**src/rtl/output_pipe_pkg.sv**
```systemverilog
// Shared constants, state encoding and lane helper for the output pipeline.
package output_pipe_pkg;

   localparam int unsigned DATA_W      = 8;
   localparam int unsigned WORD_W      = 128;
   localparam int unsigned ADDR_W      = 16;
   localparam int unsigned INDEX_W     = ADDR_W - 1;
   localparam int unsigned LANES       = WORD_W / DATA_W;
   localparam int unsigned LANE_W      = $clog2(LANES);
   localparam int unsigned FRAME_WORDS = 19200;

   typedef enum logic [1:0] {
      ST_IDLE,
      ST_PACK,
      ST_DONE
   } state_t;

   // Bit offset of a byte lane inside the packed word.
   function automatic int unsigned lane_slice(input logic [LANE_W-1:0] lane);
      return int'(lane) * DATA_W;
   endfunction

endpackage

```
**src/rtl/byte_lane_packer.sv**
```systemverilog
// Packs incoming bytes into a 16-lane word; lane 0 is the first byte of each word.
module byte_lane_packer
   import output_pipe_pkg::*;
(
   input  logic              clock,
   input  logic              clear,
   input  logic              valid,
   input  logic [DATA_W-1:0] byte_in,
   output logic [WORD_W-1:0] word_out,
   output logic              word_full
);

   logic [LANE_W-1:0] lane;
   logic [WORD_W-1:0] word_q;

   // Lane counter: restarts on clear, advances once per accepted byte.
   always_ff @(posedge clock) begin
      if (clear) begin
         lane <= '0;
      end else if (valid) begin
         lane <= lane + LANE_W'(1);
      end
   end

   // Lane storage.
   // NOTE: the data register has no reset; every lane is rewritten before a word can complete, so only the counter needs clearing.
   always_ff @(posedge clock) begin
      if (valid && !clear) begin
         word_q[lane_slice(lane) +: DATA_W] <= byte_in;
      end
   end

   // The word as it will look after this edge, so the last byte is included in the same cycle it arrives.
   always_comb begin
      word_out = word_q;
      word_out[lane_slice(lane) +: DATA_W] = byte_in;
   end

   assign word_full = valid && !clear && (lane == LANE_W'(LANES - 1));

endmodule

```
**src/rtl/output_store_mem.sv**
```systemverilog
// Write-side stage: packs the byte stream into 128-bit words and strobes them into
// frame memory at {buffer select, word index}; flags Done once a full frame is stored.
module output_store_mem #(
   parameter int unsigned FRAME_WORDS = output_pipe_pkg::FRAME_WORDS
) (
   input  logic                                clock,
   input  logic                                reset,
   input  logic                                start,
   input  logic                                output_base_offset,
   input  logic                                byte_valid,
   input  logic [output_pipe_pkg::DATA_W-1:0]  byte_in,
   output logic [output_pipe_pkg::ADDR_W-1:0]  WriteAddress,
   output logic [output_pipe_pkg::WORD_W-1:0]  WriteBus,
   output logic                                WriteEnable,
   output logic                                Busy,
   output logic                                Done
);

   import output_pipe_pkg::*;

   localparam logic [INDEX_W-1:0] LAST_INDEX = INDEX_W'(FRAME_WORDS - 1);

   state_t              state;
   logic                base;
   logic [INDEX_W-1:0]  index;
   logic                final_pending;  // last word of the frame has been strobed
   logic                pack_clear;
   logic                pack_valid;
   logic [WORD_W-1:0]   pack_word;
   logic                pack_full;

   // Packer only runs while a frame is active and the last word is not yet out;
   // leaving PACK (abort, reset or done) discards any partial word.
   assign pack_clear = reset || (state != ST_PACK) || !start;
   assign pack_valid = byte_valid && !final_pending;

   byte_lane_packer u_packer (
      .clock     (clock),
      .clear     (pack_clear),
      .valid     (pack_valid),
      .byte_in   (byte_in),
      .word_out  (pack_word),
      .word_full (pack_full)
   );

   // Frame FSM with index counter and registered write port.
   // NOTE: all state and outputs live in one clocked block using non-blocking assignments, so every output is a clean flop.
   always_ff @(posedge clock) begin
      if (reset) begin
         state         <= ST_IDLE;
         base          <= 1'b0;
         index         <= '0;
         final_pending <= 1'b0;
         WriteAddress  <= '0;
         WriteBus      <= '0;
         WriteEnable   <= 1'b0;
         Busy          <= 1'b0;
         Done          <= 1'b0;
      end else begin
         WriteEnable   <= 1'b0;
         final_pending <= 1'b0;
         case (state)
            ST_IDLE: begin
               if (start) begin
                  state <= ST_PACK;
                  base  <= output_base_offset;
                  index <= '0;
                  Busy  <= 1'b1;
                  Done  <= 1'b0;
               end
            end
            ST_PACK: begin
               if (!start) begin
                  state <= ST_IDLE;
                  Busy  <= 1'b0;
               end else if (final_pending) begin
                  state <= ST_DONE;
                  Busy  <= 1'b0;
                  Done  <= 1'b1;
               end else if (pack_full) begin
                  WriteEnable  <= 1'b1;
                  WriteBus     <= pack_word;
                  WriteAddress <= {base, index};
                  if (index == LAST_INDEX) begin
                     final_pending <= 1'b1;
                  end else begin
                     index <= index + INDEX_W'(1);
                  end
               end
            end
            ST_DONE: begin
               if (!start) begin
                  state <= ST_IDLE;
                  Done  <= 1'b0;
               end
            end
            default: begin
               state <= ST_IDLE;
               Busy  <= 1'b0;
               Done  <= 1'b0;
            end
         endcase
      end
   end

endmodule

```
**config.mk**
```make
export PLATFORM = ihp-sg13g2
export DESIGN_NAME = output_store_mem
export DESIGN_NICKNAME = d
export VERILOG_FILES = /design/src/rtl/output_pipe_pkg.sv /design/src/rtl/byte_lane_packer.sv /design/src/rtl/output_store_mem.sv
export SDC_FILE = /design/constraint.sdc
export NUM_CORES = 1
export LEC_CHECK = 0
export ABC_AREA = 1
export BUFFER_PORTS_ARGS = -buffer_cell sg13g2_buf_2
export CAP_MARGIN = 20
export CORE_ASPECT_RATIO = 0.8
export CORE_MARGIN = 24
export CORE_UTILIZATION = 53
export CTS_BUF_LIST = sg13g2_buf_4
export DETAILED_ROUTE_END_ITERATION = 10
export PLACE_DENSITY = 0.89
export SLEW_MARGIN = 10
export SYNTH_ARGS = -nofsm -noshare
export SYNTH_HDL_FRONTEND = slang
export SYNTH_SLANG_ARGS = --single-unit
export TNS_END_PERCENT = 10
```
**constraint.sdc**
```tcl
create_clock -name clock -period 1.35 [get_ports clock]
set_input_delay 0.135 -clock clock [delete_from_list [all_inputs] [get_ports clock]]
set_output_delay 0.135 -clock clock [all_outputs]
set_load 0.05 [all_outputs]
```
=== Yosys cells after proc, flatten, opt, wreduce, memory -nomap -nowiden ===
Index checks and enable logic that the tools add are counted.
W data, S select, Z words.

* Equal/unequal tests: 13
* Shifts and indexed selects: 2
* Muxes and demuxes: 23
* Add/sub/neg operators: 3
* Bitwise operators: 5
* Reduce and logical (&&, ||, !) cells: 18

{| class="wikitable"
|+ Operator list
! operator !! count
|-
| $bwmux W128 || 1
|-
| $shift A8 B34 Y128 const A || 1
|-
| $shiftx A8 B34 Y128 || 1
|-
| $mux W15 || 5
|-
| $neg A7 Y34 || 1
|-
| $pmux W15 S2 || 1
|-
| $add A15 B1 Y15 const B || 1
|-
| $eq A15 B15 Y1 const B || 1
|-
| $ne A2 B2 Y1 const B || 7
|-
| $mux W1 || 9
|-
| $mux W2 || 4
|-
| $reduce_and A4 Y1 || 2
|-
| $pmux W1 S3 || 2
|-
| $pmux W2 S3 || 1
|-
| $reduce_and A3 Y1 || 2
|-
| $reduce_and A6 Y1 || 1
|-
| $not A1 Y1 || 5
|-
| $reduce_or A5 Y1 || 1
|-
| $add A4 B1 Y4 const B || 1
|-
| $eq A4 B4 Y1 const B || 1
|-
| $reduce_or A4 Y1 || 1
|-
| $logic_and A1 B1 Y1 || 3
|-
| $logic_not A1 Y1 || 3
|-
| $ne A3 B3 Y1 const B || 1
|-
| 7 further kinds || 8
|}

* Output and inout port bits: 147
* Flip-flop bits (word level): 298
* Logic and storage cells: 75
* Bits of input ports: 13

=== Longest topological paths before layout ===
* Word-level depth: 10
* Gate-level depth with buffers: 16
* Gate-level depth less buffers: 12

=== Hierarchy ===
Synthesis repeated with hierarchy kept, for this count alone.

* Cells, all modules: 1784
* Area total of the unflattened synthesis: 27277.7 um^2

{| class="wikitable"
|+ By module, submodules not included
! module !! area each (um^2) !! sequential area each (um^2) !! cells an instance !! instances
|-
| byte_lane_packer || 14339.2 || 6466.5 || 1029 || 1
|-
| output_store_mem || 12938.5 || 8132.1 || 755 || 1
|}

=== Worst setup path after synthesis ===
OpenSTA, ideal clock, no wires.

* Kind: in2reg
* From: input port reset
* To: register index[11]
* Path slack: 0.068 ns
* Setup time: 0.120 ns
* Data required time: 1.230 ns
* Stages: 15
* Buffers on the path: 5
* Data arrival time: 1.162 ns
* Path through: buf_2 > inv_1 > buf_4 > nand3_1 > buf_2 > nor2_2 > buf_8 > nand2_2 > inv_4 > nand2_2 > nand2_2 > buf_8 > nand2_1 > a21oi_1 > nor2b_1

* Longest elaborated chain between the ends: 7

{| class="wikitable"
|+ RTL lines
! item !! line !! RTL
|-
| start: declaration || output_store_mem.sv:7 || <nowiki>input logic reset,</nowiki>
|-
| $logic_or A1 B1 Y1 (2 in series) || output_store_mem.sv:34 || <nowiki>assign pack_clear = reset || (state != ST_PACK) || !start;</nowiki>
|-
| $logic_not A1 Y1 || byte_lane_packer.sv:39 || <nowiki>assign word_full = valid && !clear && (lane == LANE_W'(LANES - 1));</nowiki>
|-
| $logic_and A1 B1 Y1 (2 in series) || byte_lane_packer.sv:39 ||
|-
| $ne A2 B2 Y1 (no line) || -- ||
|-
| $reduce_and A6 Y1 (no line) || -- ||
|-
| end signal: assignment || output_store_mem.sv:87 || <nowiki>index <= index + INDEX_W'(1);</nowiki>
|-
| end: declaration || output_store_mem.sv:25 || <nowiki>logic [INDEX_W-1:0] index;</nowiki>
|}

Parallel ways exist; a longest one is shown, timed or not.
A chain may end at the register's enable or synchronous reset.

=== Final worst setup path ===
* From: register index[2]
* To: register index[9]

* Longest elaborated chain between the ends: 6
* Elaborated cells between the ends (all ways): 9
* Classes of those cells: 1 x add/sub; 2 x eq/ne; 5 x mux; 1 x reduce/logical

{| class="wikitable"
|+ RTL lines
! item !! line !! RTL
|-
| $add A15 B1 Y15 || output_store_mem.sv:87 ||
|-
| $mux W15 || output_store_mem.sv:84 || <nowiki>if (index == LAST_INDEX) begin</nowiki>
|-
| $mux W15 || output_store_mem.sv:80 || <nowiki>end else if (pack_full) begin</nowiki>
|-
| $mux W15 || output_store_mem.sv:76 || <nowiki>end else if (final_pending) begin</nowiki>
|-
| $mux W15 || output_store_mem.sv:73 || <nowiki>if (!start) begin</nowiki>
|-
| $pmux W15 S2 || output_store_mem.sv:62 || <nowiki>case (state)</nowiki>
|}

Parallel ways exist; a longest one is shown, timed or not. The select of a mux whose other input is x is not followed.

==> run_results.csv <==
group,metric,value,unit
critical_path,crit_top_cell,"nor3_2",
sta,hold_viol,0,
clocking,cts.sinks,290,
global_routing,metal4_usage,0.194,%
layout,antenna_cells,0,
critical_path,end_kind,"flop",
global_routing,grt_pass1_vias,11800,
placed_design,place_congestion,0.539,
die,taps,0,
die,pin_count,160,
layout,area_delta_synth_final,27.1,%
power,p_leak,1030,nW
synthesis,synth_area_leaders,"dfrbpq_1, a21oi_1, nor2_1",
sta,rsz0062_at_grt,"yes",
synthesis,yosysTopAreaCell,"dfrbpq_1",
clocking,clk_path_buf_depth,3,
die,dieArea,67500,µm²
critical_path,critPathSlowestCell,"dfrbpq_2",
hold_path,hold_class,"input pin to flop",
synthesis,ys_warn_count,1,
global_routing,grt_pass1_wl,80.6,mm
die,start_util,54.2,%
sta,setup_viol,3,
synthesis,syn_inst,1446,
placed_design,dp_hpwl,41.6,mm
global_routing,overflow,0,
run_status,violations,"negative setup slack",
die,dieWidth,285,µm
route,dr.pass1.iters,5,
global_routing,grt_max_degree,9,
placed_design,dp_cells,2003,
route,antenna_left,0,
synthesis,syn-cell-area,23700,µm²
power,total_power,19.4,mW
sta,drv_fanout,0,
critical_path,start_kind,"flop",
layout,drive_gt1_share,18.5,%
layout,fin_nets,2098,
critical_path,slowest_delay,0.21,ns
sta,max_slew_margin,89.2,%
synthesis,synth_area_per_cell,16.4,µm²
power,powerDensity,645,nW/µm²
synthesis,ys_seq_area_share,59.9,%
sta,finalMaxSlewViolations,0,
global_routing,antenna_found_initial,0,
sta,tightest_slew,0.271,ns
global_routing,metal2_usage,25.5,%
sta,max_freq,724,MHz
sta,fin_hold_ws,0.0725,ns
critical_path,crit_chain,"buf_1, nand3_1, nor3_2, nand4_1, buf_2, nor2_2, nand2_2, inv_1, nor2_1, nor3_2",
clocking,clkTransAtPathRegs,0.05,ns
critical_path,required,1.62,ns
critical_path,worstSetupPathType,"flop to flop",
route,drt_iter0_drc,714,
flow_run,cap_violations,0,
synthesis,ys_ff_latch,290,
global_routing,grt_use_metal3,15.7,%
sta,final.setup.worst_slack,-0.0312,ns
sta,finalSetupTns,-0.0370,ns
power,p_sw,3.76,mW
power,p_sw_share,19.3,%
placed_design,port_buffers,159,
route,drc_errors,0,
clocking,cts_root_buf,"buf_4",
die,num_rows,49,
global_routing,gr-max-usage-layer,"Metal2",
clocking,h-tree-depth,3,
power,combinationalPowerShare,9.9,%
synthesis,yosysMostFrequentCell,"dfrbpq_1",
clocking,tritoncts,"built",
power,ir_drop,0.00877,V
die,die_h,237,µm
synthesis,netlist-cell-type-count,27,
global_routing,grtUsageTotal,10.1,%
sta,finalCriticalPeriod,1.38,ns
critical_path,critPathMaxFanout,3,
power,clkPwrFrac,20.3,%
die,core-area,43700,µm²
route,wire_per_inst,25.1,µm
synthesis,synth_top_area_share,59.9,%
clocking,cts_made_buffers,58,
power,seqPwrFrac,69.8,%
route,viasPerCell,5.59,
clocking,worstSkewPairLatency,0.40,ns
sta,fin_crit_sh,102,%
synthesis,dominantRegCellSynth,"dfrbpq_1",
critical_path,critPathArrivalTime,1.65,ns
run_status,status,"finished, violations left",
synthesis,synth_common_cells,"dfrbpq_1, a21oi_1, nor2_1",
route,vias,11800,
power,intPower,15.7,mW
route,totalWireLength,53.3,mm
sta,finClkSkew,0.0192,ns
layout,finalNonFillerCells,2120,
==> worst paths after layout <==
kind	startpoint	end	slack, ns	depth (start not counted)
setup reg to reg	index[2]	index[9]	-0.03	10
setup / recovery	index[2]	index[9]	-0.03	10
hold / removal	reset	WriteBus[4]	0.07	3
hold reg to reg	base	WriteAddress[15]	0.30	2
==> power groups by stage <==
stage	clock network, mW	registers, mW	logic [mW]
floorplan	0	13.6	1.35
global placement	0	13.6	1.71
detailed placement	0	13.7	1.85
CTS	3.96	13.5	1.88
global route	4.31	13.6	2.18
finish	3.95	13.6	1.93
==> repair_timing <==
item	CTS	global route
hold endpoints to repair	5	0
hold buffers	2	0
pin swaps	2	8
setup buffers	6	14
resized for setup	15	86
endpoints found under the setup margin	56	207
==> critical path: cells and delay by family (launching register included) <==
kind | cells | cell delay (ns)
buffers and inverters | 3 | 0.27
DFF | 1 | 0.21
and+or+nand+nor | 7 | 0.78
==> cell families after synthesis <==
logic type,after synthesis,synth area share (%)
AO/OA/AOI/OAI,496,19.4
buffers and inverters,219,6.30
flip-flops,290,59.9
other,1,0.0306
XOR/XNOR,2,0.122
AND/OR/NAND/NOR,438,14.2
==> layout make-up <==
cell class | count | area, µm²
repair buffers | 392 | 3870
flip-flops and latches | 290 | 14200
clock inverters | 30 | 183
multi-input cells | 936 | 8170
inverters | 117 | 666
tie cells | 290 | 2100
fillers | 2027 | 13600
clock buffers | 65 | 943
==> flip-flops by register name, summed over array words and instances, names as in the netlist, 2 cells and up <==
register,cells
WriteBus,128
index,15
WriteAddress,16
u_packer.word_q,120
u_packer.lane,4
state,2
==> per-layer routing <==
layer	share of wire (%)	routed length, µm	vias up
Metal1	-	-	6108
Metal2	53	28100	5367
Metal3	43	23000	368
Metal4	4.0	2110	0
Metal5	0	0	-
==> layout by cell type, fill, tap and decap left out, drive strengths merged <==
cell type / count
tiehi: 290
nand3: 14
a21oi: 276
nor4: 2
nor3: 37
nor2: 272
nor2b: 5
buf: 455
dfrbpq: 290
a22oi: 56
xnor2: 2
nand4: 4
or2: 1
a221oi: 2
dlygate4sd3: 2
nand2: 86
nand2b: 1
and2: 16
inv: 147
o21ai: 162
==> stage by stage <==
step	cell area (µm²)	worst slack, ns	util [%]
after CTS	29800	-0.0335	68.1
after floorplan	25800	0.0679	-
after global placement	28500	0.0437	65.2
after global routing	30200	-0.0793	68.9
after detailed placement	28500	-0.0289	65.2
final	30200	-0.0312	68.9
(Power assumes the default switching activity.)
